--- config.mk ---
export PLATFORM = ihp-sg13g2
export DESIGN_NAME = fp_mul_booth_seq
export DESIGN_NICKNAME = d
export VERILOG_FILES = /design/src/rtl/fp_mul_pkg.sv /design/src/rtl/fp_booth_r4_enc.sv /design/src/rtl/fp_mul_booth_seq.sv
export SDC_FILE = /design/constraint.sdc
export NUM_CORES = 1
export LEC_CHECK = 0
export BUFFER_PORTS_ARGS = -buffer_cell sg13g2_buf_2
export CELL_PAD_IN_SITES_DETAIL_PLACEMENT = 1
export CELL_PAD_IN_SITES_GLOBAL_PLACEMENT = 1
export CORE_UTILIZATION = 49
export CTS_BUF_LIST = sg13g2_buf_8
export DETAILED_ROUTE_END_ITERATION = 16
export HOLD_SLACK_MARGIN = 0.03
export PLACE_DENSITY_LB_ADDON = 0.1
export SYNTH_ARGS = -nofsm -noshare
export SYNTH_HDL_FRONTEND = slang
export SYNTH_HIERARCHICAL = 1
export SYNTH_SLANG_ARGS = --single-unit
--- constraint.sdc ---
create_clock -name clk -period 3.7 [get_ports clk]
set_input_delay 0.74 -clock clk [delete_from_list [all_inputs] [get_ports clk]]
set_output_delay 0.74 -clock clk [all_outputs]
set_load 0.1 [all_outputs]
--- src/rtl/fp_mul_pkg.sv ---
// ----------------------------------------------------------------------------
// fp_mul_pkg
//   Shared constants, types and the Booth partial-product helper for the
//   sequential radix-4 significand multiplier (fp_mul_booth_seq).
//
//   MW     significand width including the hidden bit
//   ITER   number of radix-4 Booth digits covering the zero-extended
//          multiplier {2'b00, hid, frc} of MW+2 bits
//   ACC_W  accumulator width. This is the 2*MW product plus two guard bits, so
//          that negative partial products stay representable in two's
//          complement.
//   CNT_W  digit counter width, ceil(log2(ITER))
//   BW     multiplier window register width. This is MW+2 multiplier bits
//          plus the implicit B[-1] = 0 below bit 0.
// ----------------------------------------------------------------------------
package fp_mul_pkg;

    localparam int MW    = 24;
    localparam int ITER  = (MW + 2) / 2;
    localparam int ACC_W = 2 * MW + 2;
    localparam int CNT_W = $clog2(ITER);
    localparam int BW    = MW + 3;

    typedef enum logic [1:0] {
        IDLE,
        CALC,
        DONE
    } mul_st_t;

    typedef enum logic [2:0] {
        ZERO,
        P1,
        P2,
        M1,
        M2
    } booth_dig_t;

    // Partial product for one Booth digit. The caller has already shifted the
    // multiplicand m into position.
    // The result is a two's-complement value at accumulator width, so the
    // negative digits sign-extend automatically.
    function automatic logic [ACC_W-1:0] booth_pp(input logic [ACC_W-1:0] m,
                                                  input booth_dig_t       dig);
        logic [ACC_W-1:0] pp;
        case (dig)
            P1:      pp = m;
            P2:      pp = m << 1;
            M1:      pp = -m;
            M2:      pp = -(m << 1);
            default: pp = '0;
        endcase
        return pp;
    endfunction

endpackage

--- src/rtl/fp_booth_r4_enc.sv ---
// ----------------------------------------------------------------------------
// fp_booth_r4_enc
//   Combinational radix-4 Booth recoder. It maps the overlapping multiplier
//   window {B[2i+1], B[2i], B[2i-1]} onto one of the digits
//   {0, +1, +2, -1, -2}.
//
//   win  in   3  multiplier window, win[0] is the overlap bit B[2i-1]
//   dig  out  -  recoded Booth digit
// ----------------------------------------------------------------------------
module fp_booth_r4_enc
    import fp_mul_pkg::*;
(
    input  logic [2:0] win,
    output booth_dig_t dig
);

    // NOTE: a combinational block assigns its output a default first. A path
    // that leaves it unassigned would infer a latch.
    always_comb begin
        dig = ZERO;
        case (win)
            3'b000:  dig = ZERO;
            3'b001:  dig = P1;
            3'b010:  dig = P1;
            3'b011:  dig = P2;
            3'b100:  dig = M2;
            3'b101:  dig = M1;
            3'b110:  dig = M1;
            3'b111:  dig = ZERO;
            default: dig = ZERO;
        endcase
    end

endmodule

--- src/rtl/fp_mul_booth_seq.sv ---
// ----------------------------------------------------------------------------
// fp_mul_booth_seq
//   Iterative radix-4 Booth significand multiplier for the FP multiply path.
//   It retires one Booth digit per cycle and produces the unsigned 2*MW-bit
//   product {hid_X,frc_X} * {hid_Y,frc_Y} for the normalisation stage.
//   Both sides use a valid/ready handshake. MW is taken from fp_mul_pkg.
//
//   clk         in   1       clock, rising edge
//   rst         in   1       synchronous reset, active-high
//   in_valid    in   1       operands valid
//   in_ready    out  1       operands accepted this cycle if in_valid
//   hid_X       in   1       hidden bit of X (0 for subnormal/zero)
//   frc_X       in   MW-1    fraction of X
//   hid_Y       in   1       hidden bit of Y
//   frc_Y       in   MW-1    fraction of Y
//   out_valid   out  1       frc_Z_full holds a finished product
//   out_ready   in   1       consumer accepts the product
//   frc_Z_full  out  2*MW    unsigned product
//   busy        out  1       iteration in progress
//
//   Parameter ZERO_BYPASS: when set, a zero significand on either side skips
//   the iteration. In that case the zero product is presented in the cycle
//   after the accept.
// ----------------------------------------------------------------------------
module fp_mul_booth_seq
    import fp_mul_pkg::*;
#(
    parameter bit ZERO_BYPASS = 1'b1
) (
    input  logic             clk,
    input  logic             rst,
    input  logic             in_valid,
    output logic             in_ready,
    input  logic             hid_X,
    input  logic [MW-2:0]    frc_X,
    input  logic             hid_Y,
    input  logic [MW-2:0]    frc_Y,
    output logic             out_valid,
    input  logic             out_ready,
    output logic [2*MW-1:0]  frc_Z_full,
    output logic             busy
);

    localparam logic [CNT_W-1:0] LAST_CNT = CNT_W'(ITER - 1);

    mul_st_t          state_q;
    mul_st_t          state_d;

    logic [MW-1:0]    sig_x;
    logic [MW-1:0]    sig_y;
    logic             accept;
    logic             bypass;
    logic             last_digit;

    logic [ACC_W-1:0] m_q;      // multiplicand, pre-shifted by 2i
    logic [BW-1:0]    b_q;      // multiplier window, low 3 bits = current digit
    logic [ACC_W-1:0] acc_q;
    logic [CNT_W-1:0] cnt_q;

    booth_dig_t       dig;
    logic [ACC_W-1:0] pp;
    logic [ACC_W-1:0] acc_sum;

    assign sig_x      = {hid_X, frc_X};
    assign sig_y      = {hid_Y, frc_Y};
    assign bypass     = ZERO_BYPASS && ((sig_x == '0) || (sig_y == '0));
    assign accept     = in_valid && in_ready;
    assign last_digit = (cnt_q == LAST_CNT);

    // ------------------------------------------------------------------
    // Booth digit and partial product for the current CALC cycle
    // ------------------------------------------------------------------
    fp_booth_r4_enc u_enc (
        .win (b_q[2:0]),
        .dig (dig)
    );

    assign pp      = booth_pp(m_q, dig);
    assign acc_sum = acc_q + pp;

    // ------------------------------------------------------------------
    // FSM state register
    // ------------------------------------------------------------------
    // NOTE: sequential state uses non-blocking (<=) assignments. Every
    // register then samples its pre-edge value, and simulation matches the
    // synthesised flops.
    always_ff @(posedge clk) begin
        if (rst) begin
            state_q <= IDLE;
        end else begin
            state_q <= state_d;
        end
    end

    // ------------------------------------------------------------------
    // Next state and handshake outputs
    // ------------------------------------------------------------------
    always_comb begin
        state_d   = state_q;
        in_ready  = 1'b0;
        out_valid = 1'b0;
        busy      = 1'b0;
        case (state_q)
            IDLE: begin
                in_ready = 1'b1;
                if (in_valid) begin
                    state_d = bypass ? DONE : CALC;
                end
            end
            CALC: begin
                busy = 1'b1;
                if (last_digit) begin
                    state_d = DONE;
                end
            end
            DONE: begin
                out_valid = 1'b1;
                // The result is leaving this cycle, so new operands can
                // land in the same cycle.
                in_ready  = out_ready;
                if (out_ready) begin
                    if (in_valid) begin
                        state_d = bypass ? DONE : CALC;
                    end else begin
                        state_d = IDLE;
                    end
                end
            end
            default: state_d = IDLE;
        endcase
    end

    // ------------------------------------------------------------------
    // Datapath: operand shifters, accumulator, digit counter, result
    // ------------------------------------------------------------------
    always_ff @(posedge clk) begin
        if (rst) begin
            m_q        <= '0;
            b_q        <= '0;
            acc_q      <= '0;
            cnt_q      <= '0;
            frc_Z_full <= '0;
        end else if (accept) begin
            m_q   <= {{(ACC_W - MW){1'b0}}, sig_x};
            // Two zero-extension bits keep B unsigned. The trailing 0 is B[-1].
            b_q   <= {2'b00, sig_y, 1'b0};
            acc_q <= '0;
            cnt_q <= '0;
            if (bypass) begin
                frc_Z_full <= '0;
            end
        end else if (state_q == CALC) begin
            acc_q <= acc_sum;
            m_q   <= m_q << 2;
            b_q   <= b_q >> 2;
            if (last_digit) begin
                // The result register only changes on entry to DONE. It
                // therefore holds still under backpressure.
                frc_Z_full <= acc_sum[2*MW-1:0];
            end else begin
                cnt_q <= cnt_q + 1'b1;
            end
        end
    end

    // The product of two MW-bit unsigned values fits in 2*MW bits. Any
    // leftover in the guard bits indicates a recoding or sign-extension bug.
    a_guard_bits_clear : assert property (
        @(posedge clk) disable iff (rst)
        (state_q == DONE) |-> (acc_q[ACC_W-1:2*MW] == '0)
    );

endmodule

--- ihp-sg13g2_excerpts/config.mk ---
# Some lines of ihp-sg13g2/config.mk
# The design's config.mk overrides what is set with ?=.
export DONT_USE_CELLS += \
sg13g2_lgcp_1 \
sg13g2_sighold \
sg13g2_slgcp_1 \
sg13g2_dfrbp_2
export IO_PLACER_V ?= Metal2
export IO_PLACER_H ?= Metal3
export MIN_ROUTING_LAYER    ?= Metal2
export MAX_ROUTING_LAYER    ?= Metal5
--- ihp-sg13g2_excerpts/tech.lef ---
# Some lines of ihp-sg13g2/lef/sg13g2_tech.lef
LAYER Metal2
  TYPE ROUTING ;
  DIRECTION VERTICAL ;
  PITCH 0.48 ;
  WIDTH 0.20 ;
END Metal2
LAYER Metal3
  TYPE ROUTING ;
  DIRECTION HORIZONTAL ;
  PITCH 0.42 ;
  WIDTH 0.20 ;
END Metal3
LAYER Metal4
  TYPE ROUTING ;
  DIRECTION VERTICAL ;
  PITCH 0.48 ;
  WIDTH 0.20 ;
END Metal4
LAYER Metal5
  TYPE ROUTING ;
  DIRECTION HORIZONTAL ;
  PITCH 0.42 ;
  WIDTH 0.20 ;
END Metal5
# Some lines of ihp-sg13g2/lef/sg13g2_stdcell.lef
SITE CoreSite
  CLASS CORE ;
  SIZE 0.48 BY 3.78 ;
END CoreSite
--- ihp-sg13g2_excerpts/setRC.tcl ---
# Some lines of ihp-sg13g2/setRC.tcl
# kohm/um and pF/um, for estimates until the routed wires are extracted.
set_layer_rc -layer Metal2 -resistance 2.53519E-03 -capacitance 1.69121E-04
set_layer_rc -layer Metal3 -resistance 1.54329E-03 -capacitance 1.82832E-04
set_layer_rc -layer Metal4 -resistance 6.31424E-04 -capacitance 1.66454E-04
set_layer_rc -layer Metal5 -resistance 6.84051E-04 -capacitance 8.57431E-05
set_wire_rc -signal -resistance 2.07259E-03 -capacitance 1.73072E-04
set_wire_rc -clock -resistance 2.48603E-03 -capacitance 1.44812E-04
--- ihp-sg13g2_excerpts/cells.lib ---
/* Parts of the Liberty data used for synthesis and timing (excerpt, values as in the source). It
   holds, for a selection of cell families, the type with the most total area after synthesis. It
   also covers part of the worst setup path after layout. Some of that path's arcs have their delay
   table, with only the index points near the path's slews and loads. Of an arc's conditions, only
   those that set its delay on the path are kept. Further tables are examples, with their first few
   index points only. Other cells, attributes and tables are omitted. */
/* ihp-sg13g2/lib/sg13g2_stdcell_typ_1p20V_25C.lib */
library (sg13g2_stdcell_typ_1p20V_25C) {
  delay_model : table_lookup;
  capacitive_load_unit (1,pf);
  leakage_power_unit : "1pW";
  time_unit : "1ns";
  voltage_unit : "1V";
  nom_temperature : 25;
  nom_voltage : 1.2;
  operating_conditions (sg13g2_stdcell_typ_1p20V_25C) {
    process : 1;
    temperature : 25;
    voltage : 1.2;
  }
  power_lut_template (POWER_7x7ds1) {
    variable_1 : input_transition_time;
    variable_2 : total_output_net_capacitance;
  }
  lu_table_template (TIMING_DELAY_7x7ds1) {
    variable_1 : input_net_transition;
    variable_2 : total_output_net_capacitance;
  }
  power_lut_template (passive_POWER_7x1ds1) {
    variable_1 : input_transition_time;
  }
  cell (sg13g2_a21oi_1) {
    area : 9.072;
    cell_leakage_power : 114.477;
    pin (Y) {
      direction : "output";
      function : "!((A1*A2)+B1)";
    }
    pin (A1) {
      direction : "input";
      capacitance : 0.00301392;
    }
    pin (A2) {
      direction : "input";
      capacitance : 0.00304949;
    }
    pin (B1) {
      direction : "input";
      capacitance : 0.00287829;
    }
  }
  cell (sg13g2_a221oi_1) {
    area : 14.5152;
    pin (Y) {
      direction : "output";
      function : "!((A1*A2)+(B1*B2)+C1)";
      timing () {
        related_pin : "B1";
        timing_sense : negative_unate;
        timing_type : combinational;
        when : "(A1 * !A2 * B2 * !C1)";
        cell_fall (TIMING_DELAY_7x7ds1) {
          index_1 ("0.0186, 0.0966, 0.174");
          index_2 ("0.001, 0.0234, 0.039");
          values ( \
            "0.0456987, 0.140543, 0.204977", \
            "0.0772352, 0.182867, 0.247744", \
            "0.0973099, 0.22022, 0.288454" \
          );
        }
      }
    }
    pin (A1) {
      direction : "input";
      capacitance : 0.00296655;
    }
    pin (A2) {
      direction : "input";
      capacitance : 0.00300247;
    }
    pin (B1) {
      direction : "input";
      capacitance : 0.00292453;
    }
    pin (B2) {
      direction : "input";
      capacitance : 0.00302059;
    }
    pin (C1) {
      direction : "input";
      capacitance : 0.0028559;
    }
  }
  cell (sg13g2_buf_2) {
    area : 9.072;
    pin (X) {
      direction : "output";
      function : "A";
      timing () {
        related_pin : "A";
        timing_sense : positive_unate;
        timing_type : combinational;
        cell_fall (TIMING_DELAY_7x7ds1) {
          index_1 ("0.0186, 0.0966");
          index_2 ("0.001, 0.0468, 0.078");
          values ( \
            "0.0610477, 0.122568, 0.157706", \
            "0.0973287, 0.160149, 0.195372" \
          );
        }
      }
    }
    pin (A) {
      direction : "input";
      capacitance : 0.00261926;
    }
  }
  cell (sg13g2_dfrbpq_1) {
    area : 48.9888;
    cell_leakage_power : 510.516;
    pin (Q) {
      direction : "output";
      function : "IQ";
    }
    pin (CLK) {
      direction : "input";
      capacitance : 0.00276968;
      internal_power () {
        rise_power (passive_POWER_7x1ds1) {
          index_1 ("0.0186, 0.0966");
          values ( \
            "0.0110468, 0.0106605" \
          );
        }
      }
    }
    pin (D) {
      direction : "input";
      capacitance : 0.00141962;
    }
    pin (RESET_B) {
      direction : "input";
      capacitance : 0.00508666;
    }
    ff (IQ,IQN) {
      clear : "RESET_B'";
      clocked_on : "CLK";
      next_state : "D";
    }
  }
  cell (sg13g2_nand2_1) {
    area : 7.2576;
    cell_leakage_power : 81.2456;
    pin (Y) {
      direction : "output";
      function : "!(A*B)";
      internal_power () {
        related_pin : "B";
        rise_power (POWER_7x7ds1) {
          index_1 ("0.0186, 0.0966, 0.174");
          index_2 ("0.001, 0.0234, 0.039");
          values ( \
            "0.00191815, 0.00206323, 0.00203896", \
            "0.00176814, 0.00192937, 0.00193448", \
            "0.00188254, 0.00186873, 0.00190522" \
          );
        }
      }
    }
    pin (A) {
      direction : "input";
      capacitance : 0.00288593;
    }
    pin (B) {
      direction : "input";
      capacitance : 0.00297812;
    }
  }
  cell (sg13g2_nor2b_1) {
    area : 9.072;
    pin (Y) {
      direction : "output";
      function : "!(A+!B_N)";
      timing () {
        related_pin : "A";
        timing_sense : negative_unate;
        timing_type : combinational;
        cell_rise (TIMING_DELAY_7x7ds1) {
          index_1 ("0.0186, 0.0966, 0.174");
          index_2 ("0.001, 0.0234");
          values ( \
            "0.035322, 0.168088", \
            "0.0582541, 0.20336", \
            "0.0706163, 0.236802" \
          );
        }
      }
    }
    pin (A) {
      direction : "input";
      capacitance : 0.00292348;
    }
    pin (B_N) {
      direction : "input";
      capacitance : 0.00226593;
    }
  }
  cell (sg13g2_o21ai_1) {
    area : 9.072;
    pin (Y) {
      direction : "output";
      function : "!((A1+A2)*B1)";
      timing () {
        related_pin : "A1";
        timing_sense : negative_unate;
        timing_type : combinational;
        cell_rise (TIMING_DELAY_7x7ds1) {
          index_1 ("0.0186, 0.0966, 0.174");
          index_2 ("0.001, 0.0234, 0.039");
          values ( \
            "0.0668415, 0.223627, 0.330984", \
            "0.0953483, 0.256032, 0.363672", \
            "0.113884, 0.283765, 0.391799" \
          );
        }
      }
    }
    pin (A1) {
      direction : "input";
      capacitance : 0.00337155;
    }
    pin (A2) {
      direction : "input";
      capacitance : 0.0033406;
    }
    pin (B1) {
      direction : "input";
      capacitance : 0.00320963;
    }
  }
  cell (sg13g2_xnor2_1) {
    area : 14.5152;
    pin (Y) {
      direction : "output";
      function : "!(A^B)";
      timing () {
        related_pin : "A";
        timing_sense : positive_unate;
        timing_type : combinational;
        when : "B";
        cell_rise (TIMING_DELAY_7x7ds1) {
          index_1 ("0.0966, 0.174");
          index_2 ("0.001, 0.0234");
          values ( \
            "0.10391, 0.172873", \
            "0.125105, 0.195179" \
          );
        }
      }
    }
    pin (A) {
      direction : "input";
      capacitance : 0.00562179;
    }
    pin (B) {
      direction : "input";
      capacitance : 0.00508831;
    }
  }
}
-- Word level (Yosys, flattened, before mapping)
Memories as Yosys holds them, arrays and structs flattened.
Index checks and enable logic that the tools add are counted.
- ROM bits: 24
- logic and storage cells: 54
- memories kept: 1
- flip-flop bits (word level): 179
- memories (memory ; depth ; bits a word ; rd ports ; clocked after memory_dff ; write ports ; line ; source):
    (name not given) ; 8 ; 3 ; 1 ; 0 ; 0 ; fp_booth_r4_enc.sv:21 ; case (win)
- add/subtract/negate cells: 4
- multiplexer cells: 18
- reduce and logical (&&, ||, !) cells: 11
- bitwise gates (word level): 1
- equality and inequality tests: 11
- operator list (operator ; count):
    case mux 50 bit (4 select lines) ; 1
    2-to-1 mux 48 bit ; 4
    negation 50 bit ; 2
    adder 50 bit ; 1
    2-to-1 mux 25 bit ; 2
    logical NOT 24 bit ; 2
    2-to-1 mux 24 bit ; 2
    2-to-1 mux 2 bit ; 5
    equality test 3 x 2 -> 1 bit (second input constant) ; 2
    inequality test 2 bit (second input constant) ; 3
    case mux 2 bit (3 select lines) ; 1
    AND reduction 3 bit ; 2
    adder 4 x 1 -> 4 bit (second input constant) ; 1
    equality test 4 bit (second input constant) ; 1
    nonzero test 2 bit ; 2
    equality test 3 x 1 -> 1 bit (second input constant) ; 1
    equality test 3 bit (second input constant) ; 1
    equality test 2 x 1 -> 1 bit (second input constant) ; 1
    equality test 2 bit (second input constant) ; 1
    logical NOT 2 bit ; 1
    2-to-1 mux 1 bit ; 2
    inequality test 2 x 1 -> 1 bit (second input constant) ; 1
    case mux 1 bit (2 select lines) ; 1
    AND reduction 2 bit ; 1
    other kinds (4) ; 4

-- Depth between registers and ports, before layout
An unclocked memory read counts as a cell.
- word-level depth: 7
- gate-level depth with buffers: 28
- gate-level depth less buffers: 20

-- Cells and area by module
The synthesis kept the hierarchy.
- by module, submodules not included (module ; instances ; cells each ; seq. area each (um^2) ; area each (um^2)):
    fp_mul_booth_seq ; 1 ; 1960 ; 8573.0 ; 25607.9
    fp_booth_r4_enc ; 1 ; 6 ; 0.0 ; 61.7

-- Least setup slack after synthesis
Ideal clock, no wire load.
- path kind: register -> register
- start point: reg m_q[8]
- end point: reg acc_q[47]
- path slack: 627 ps
- path buffers: 7
- arrival: 2952 ps
- clock period less this slack: 3073 ps
- stages on the path, launching flop included: 26
- data required time: 3579 ps
- cell sequence: dfrbpq_1 -> buf_8 -> or4_1 -> buf_4 -> nor4_2 -> buf_8 -> nand3_1 -> buf_1 -> a221oi_1 -> and4_1 -> buf_1 -> a221oi_1 -> and3_1 -> buf_4 -> and2_1 -> a221oi_1 -> and4_1 -> buf_8 -> a22oi_1 -> o21ai_1 -> a221oi_1 -> nor3_2 -> or2_1 -> nand4_1 -> xnor2_1 -> nor2_2
- word-level cells in the longest chain between the ends: 3
- elaborated cells on any way between the ends: 4
- those cells by class: add/sub (3); mux (1)
- RTL lines (what ; line ; source):
    from (decl) ; fp_mul_booth_seq.sv:55 ; logic [ACC_W-1:0] m_q;
    from (signal assigned) ; fp_mul_booth_seq.sv:144 ; m_q <= {{(ACC_W - MW){1'b0}}, sig_x};
    from (signal assigned) ; fp_mul_booth_seq.sv:154 ; m_q <= m_q << 2;
    negation 50 bit (on tied branches) ; fp_mul_pkg.sv:48, fp_mul_pkg.sv:49 ;
    case mux 50 bit (4 select lines) (*) ; fp_mul_pkg.sv:45 ; case (dig)
    adder 50 bit (*) ; fp_mul_booth_seq.sv:79 ; assign acc_sum = acc_q + pp;
    to (signal assigned) ; fp_mul_booth_seq.sv:153 ; acc_q <= acc_sum;
    to (decl) ; fp_mul_booth_seq.sv:57 ; logic [ACC_W-1:0] acc_q;
Mark *: on every way between the ends. The rest lies on a longest branch, timed or not.
A chain may end at the register's enable or synchronous reset.

-- Worst setup path in the final report
- start point: reg b_q[1]
- end point: reg acc_q[23]
- word-level cells in the longest chain between the ends: 4
- elaborated cells on any way between the ends: 7
- those cells by class: add/sub (1); eq/ne (4); mux (1); memory (1)
- RTL lines (what ; line ; source):
    from (decl) ; fp_mul_booth_seq.sv:56 ; logic [BW-1:0] b_q;
    from (signal assigned) ; fp_mul_booth_seq.sv:146 ; b_q <= {2'b00, sig_y, 1'b0};
    from (signal assigned) ; fp_mul_booth_seq.sv:155 ; b_q <= b_q >> 2;
    memory read (8 x 3 bit) (*) ; n/a ;
    net dig[1] ; fp_mul_booth_seq.sv:60 ; booth_dig_t dig;
    equality test 3 bit (tied with other cells) ; fp_mul_pkg.sv:45 ;
    case mux 50 bit (4 select lines) (*) ; fp_mul_pkg.sv:45 ;
    adder 50 bit (*) ; fp_mul_booth_seq.sv:79 ;
The timed path passes the listed nets; every way through them passes the cells marked *.

-- Cells and area after synthesis, for the excerpt's cell types
- cells by type (cell ; count ; area of all instances (um^2)):
    dfrbpq_1 ; 175 ; 8573.0
    nand2_1 ; 250 ; 1814.4
    a21oi_1 ; 165 ; 1496.9
    o21ai_1 ; 133 ; 1206.6
    xnor2_1 ; 72 ; 1045.1
    buf_2 ; 51 ; 462.7
    a221oi_1 ; 31 ; 450.0
    nor2b_1 ; 40 ; 362.9
    other types (28) ; 1049 ; 10258.1
    all cells ; 1966 ; 25669.6

-- Slew, load and delay along the final worst setup path
With extracted wires. A load is pins plus wire; the timer also models wire resistance, so a delay can differ from the table's value at that load.
- path kind: register -> register
- launch clock arrival: 0.3030 ns
- arcs (cell ; timing arc ; edges ; wire delay to the input (ns) ; input transition (ns) ; output load (pF) ; arc delay (ns) ; arrival at the output (ns)):
    dfrbpq_1 ; CLK -> Q ; rise -> rise ; 0.0000 ; 0.0283 ; 0.0279 ; 0.2387 ; 0.5417
    xnor2_1 ; A -> Y ; rise -> rise ; 0.0002 ; 0.1189 ; 0.0063 ; 0.1265 ; 0.6684
    a21oi_2 ; A1 -> Y ; rise -> fall ; 0.0001 ; 0.0910 ; 0.0249 ; 0.1194 ; 0.7879
    nor2b_1 ; A -> Y ; fall -> rise ; 0.0002 ; 0.0958 ; 0.0117 ; 0.1273 ; 0.9154
    nand2_1 ; B -> Y ; rise -> fall ; 0.0001 ; 0.1204 ; 0.0579 ; 0.3168 ; 1.2322
    o21ai_1 ; A2 -> Y ; fall -> rise ; 0.0012 ; 0.3316 ; 0.0063 ; 0.1888 ; 1.4222
    a221oi_1 ; A2 -> Y ; rise -> fall ; 0.0001 ; 0.1405 ; 0.0124 ; 0.1579 ; 1.5802
    a221oi_1 ; A2 -> Y ; fall -> rise ; 0.0001 ; 0.1333 ; 0.0166 ; 0.2997 ; 1.8800
    and3_1 ; A -> X ; rise -> rise ; 0.0002 ; 0.2666 ; 0.0058 ; 0.1817 ; 2.0619
    a221oi_1 ; B1 -> Y ; rise -> fall ; 0.0001 ; 0.0481 ; 0.0036 ; 0.0691 ; 2.1311
    buf_2 ; A -> X ; fall -> fall ; 0.0000 ; 0.0874 ; 0.0158 ; 0.1132 ; 2.2443
    a21oi_2 ; B1 -> Y ; fall -> rise ; 0.0002 ; 0.0377 ; 0.0184 ; 0.0992 ; 2.3437
    nor3_1 ; B -> Y ; rise -> fall ; 0.0005 ; 0.0998 ; 0.0074 ; 0.0759 ; 2.4201
    o21ai_1 ; A2 -> Y ; fall -> rise ; 0.0000 ; 0.0482 ; 0.0216 ; 0.2171 ; 2.6373
    a21oi_2 ; A2 -> Y ; rise -> fall ; 0.0002 ; 0.2406 ; 0.0123 ; 0.1299 ; 2.7674
    o21ai_1 ; A2 -> Y ; fall -> rise ; 0.0001 ; 0.0778 ; 0.0036 ; 0.0999 ; 2.8674
    a21o_1 ; A2 -> X ; rise -> rise ; 0.0000 ; 0.0791 ; 0.0317 ; 0.2044 ; 3.0718
    a21oi_2 ; A2 -> Y ; rise -> fall ; 0.0005 ; 0.1369 ; 0.0197 ; 0.1245 ; 3.1967
    o21ai_1 ; A2 -> Y ; fall -> rise ; 0.0001 ; 0.0837 ; 0.0084 ; 0.1369 ; 3.3337
    a21oi_1 ; A2 -> Y ; rise -> fall ; 0.0000 ; 0.1206 ; 0.0091 ; 0.1172 ; 3.4509
    xor2_1 ; B -> X ; fall -> fall ; 0.0001 ; 0.0838 ; 0.0083 ; 0.1272 ; 3.5782
    o21ai_1 ; A1 -> Y ; fall -> rise ; 0.0000 ; 0.0778 ; 0.0045 ; 0.1136 ; 3.6918
- arrival: 3.6918 ns
- data required time: 3.8748 ns
- path slack: 0.1829 ns

==> run metrics <==
Pwr Density=173.3 nW/um^2; starting density of the core=0.4954; Worst Path Max Fanout=7; Core ar.=51,820 um^2; Tapcells=0; via/cell ratio=6.300; CTS Root Cell=buf_8; Fill cells=3,847; vias in the first global route=15,162; CP endpoint kind=register; Placed Area=27,470 um^2; worst setup margin=0.1829 ns; CTS clk-pin slew, worst paths=0.03 ns; run status=complete, but fails checks; warnings from Yosys=4; CTS sink count=175; Arr. time, crit path=3.69 ns; RePlAce Congestion=0.5537; clk_skew=0.009280 ns; Longest Clk Path Bufs=3; Design Power=5.058 mW; Critical Path Start Type=register; largest net degree at the start of global routing=17; leakage power=1288 nW; critical path's top delay family=compound AO/OA/AOI/OAI gates; Peak VDD IR=4.261 mV; Sequential Power Share=0.526; Reg-to-Reg End=acc_q[23]$_SDFFE_PP0P_; violated checks=max-fanout violations; fin area=29,190 um^2; Clock Latency Late Sink=0.31 ns; Metal2 WL=34.74 mm; first-pass GRT wire length=103.2 mm; Hold Path Depth=2; Hold Buf Count CTS=0; count of unique library cells instantiated by Yosys=36; Slew @ Worst Pin=0.5898 ns; Starting DRT DRC Count=904; final slew viol count=0; share of cells above drive strength 1=0.1068; final period utilization=0.9506; final hold vios=0; sw frac=0.2346; Hold Path Class=reg -> reg; FP Rows=60; post-layout min period=3.517 ns; Hold WS=0.2795 ns; drt pass-1 iters=5; fin util=0.5633; Int Pwr=3.870 mW; most frequent cells in the layout=nand2_1 (250), buf_1 (247), nor2_1 (200); Hold Path End=frc_Z_full[28]$_SDFFE_PP0P_; Critical-path top delay cell=nand2_1; Metal3 routed WL=30.07 mm; XOR/XNOR Fraction of Synth Area=0.06277; Final HPWL DP=52.81 mm; die width=263.9 um; full die area=69,640 um^2; global route total overflow=0; Rel. slew slack=0.7648; commonest non-fill, non-tap cell in the layout=nand2_1; max-fanout violation count=1; post-synthesis mux area share=0.01484; maxcap violations=0; gr usage total=0.1243; Post-Syn Instances=1,966; Finished Layout Cells=2,351; post-synthesis simple-gate area fraction=0.2982; Logic pwr share=0.153; n_diodes=0; register area share after synthesis=0.3340; # nets final=2,390; setup violators final=0; Post-route DRC=0; largest family of logic cells by synthesized area=simple AND/OR/NAND/NOR gates; die height=263.9 um; hold_sp=frc_Z_full[28]$_SDFFE_PP0P_; Critical Path Max Stage Delay=0.32 ns; Post-Place Worst Slack=-0.1010 ns; CP Data Required Time=3.87 ns; H-tree Lvls=5; fmax=284.3 MHz; Num CTS Buffers=49; Synth-to-Final Area Change=13.69%; #FFs+latches synth=175; worst reg2reg startpoint=b_q[1]$_SDFFE_PP0P_; r2r setup slk=0.18 ns; IO Port Bufs=102; TritonCTS clock tree=built; cell mode on critical path=o21ai_1; complex-gate fraction of the synthesized area=0.1854; Reg2Reg Depth=21; Syn Std Cell Area=25,670 um^2; NetSw=1.186 mW; routed via count=14,812; Ports=103; routed wl Metal4=2.278 mm; Mean Syn Cell Area=13.06 um^2; WP buf/inv=1; antenna viol nets, final=0; Clk pwr share=0.321; final WL=67.14 mm; final setup TNS=0 ns; ordered list of cells on the worst path=xnor2_1, a21oi_2, nor2b_1, nand2_1, o21ai_1, a221oi_1, a221oi_1, and3_1, a221oi_1, buf_2, a21oi_2, nor3_1, o21ai_1, a21oi_2, o21ai_1, a21o_1, a21oi_2, o21ai_1, a21oi_1, xor2_1, o21ai_1; kind of critical path=reg -> reg; initial antenna violation count=0; wire per inst=28.56 um; Placed Cells=2,243
[cell type report]
type                       instances  area [um^2]  share of cell area
multi-input combinational       1468        14500              0.4968
sequential                       175         8573              0.2937
timing repair buffer             398         3219              0.1103
tie                              175         1270             0.04351
clock buffer                      49         1156             0.03960
inverter                          71        388.3             0.01330
clock inverter                    15        81.65            0.002797
[cells by family (layout without fill, tap and decap cells)]
kind of cell / Yosys count / after routing
mux: 21 / 21
buf+inv: 322 / 533
xor+xnor: 111 / 111
simple gates: 865 / 865
compound gates: 471 / 471
flops: 175 / 175
other cells: 1 / 175
[tightest hold or removal path: cells and delay by family, from the launching register on]
kind / cells / cell delay (ns)
AND/OR/NAND/NOR: 1 / 0.04
AO/OA/AOI/OAI: 1 / 0.04
flip-flops: 1 / 0.17
[per-layer routing]
layer,GRT usage,share of wire,up-vias
Metal2,0.3018,0.52,6971
Metal3,0.2025,0.45,387
Metal5,0,0.00095,-
Metal4,0.002663,0.034,9
Metal1,-,-,7445
[synth_stat cells (all sizes together)]
library cell  count  share of area
xnor2            72          0.041
nand3b            9         0.0045
nand2           252          0.072
a21o             26          0.013
xor2             39          0.022
dfrbpq          175           0.33
a221oi           31          0.018
nor3             61          0.023
nand3            66          0.023
nor2            207          0.059
buf             251          0.089
nor4             44          0.024
nand4            48          0.020
o21ai           133          0.047
mux2             21          0.015
a22oi           111          0.047
and2             28         0.0099
and4             14         0.0079
tiehi             1        0.00028
a21oi           170          0.061
inv              71          0.015
nor2b            40          0.014
or3              16         0.0079
nand2b           36          0.013
or2              21         0.0074
or4              13         0.0074
and3             10         0.0049
[worst max-delay path by stage]
stage                     cells past startpoint  slack [ns]                           to                start
after floorplan                              25        0.63       acc_q[47]$_SDFFE_PP0P_  m_q[8]$_SDFFE_PP0P_
after global routing                         21       -0.07  frc_Z_full[24]$_SDFFE_PP0P_  b_q[1]$_SDFFE_PP0P_
after detailed placement                     21       -0.10       acc_q[46]$_SDFFE_PP0P_  b_q[1]$_SDFFE_PP0P_
after CTS                                    21       0.003       acc_q[46]$_SDFFE_PP0P_  b_q[1]$_SDFFE_PP0P_
after global placement                       24        0.05       acc_q[47]$_SDFFE_PP0P_  b_q[2]$_SDFFE_PP0P_
final                                        21        0.18       acc_q[23]$_SDFFE_PP0P_  b_q[1]$_SDFFE_PP0P_
[timing repair]
action | in CTS | in global routing
setup buffers | 4 | 40
endpoints found under the setup margin | 15 | 41
resized for setup | 7 | 33
pin swaps | 4 | 27
[flip-flops by register name, indices dropped and copies added (netlist names)]
register / flops
frc_Z_full: 48
cnt_q: 4
m_q: 48
acc_q: 48
state_q: 2
b_q: 25
[power groups by stage]
stage	registers (mW)	clock network [mW]	logic, mW
2_1_floorplan	2.66	0	0.563
3_3_place_gp	2.68	0	0.707
3_5_place_dp	2.68	0	0.725
4_1_cts	2.66	1.64	0.731
5_1_grt	2.66	1.72	0.841
6_report	2.66	1.62	0.772
(Power assumes the default switching activity.)
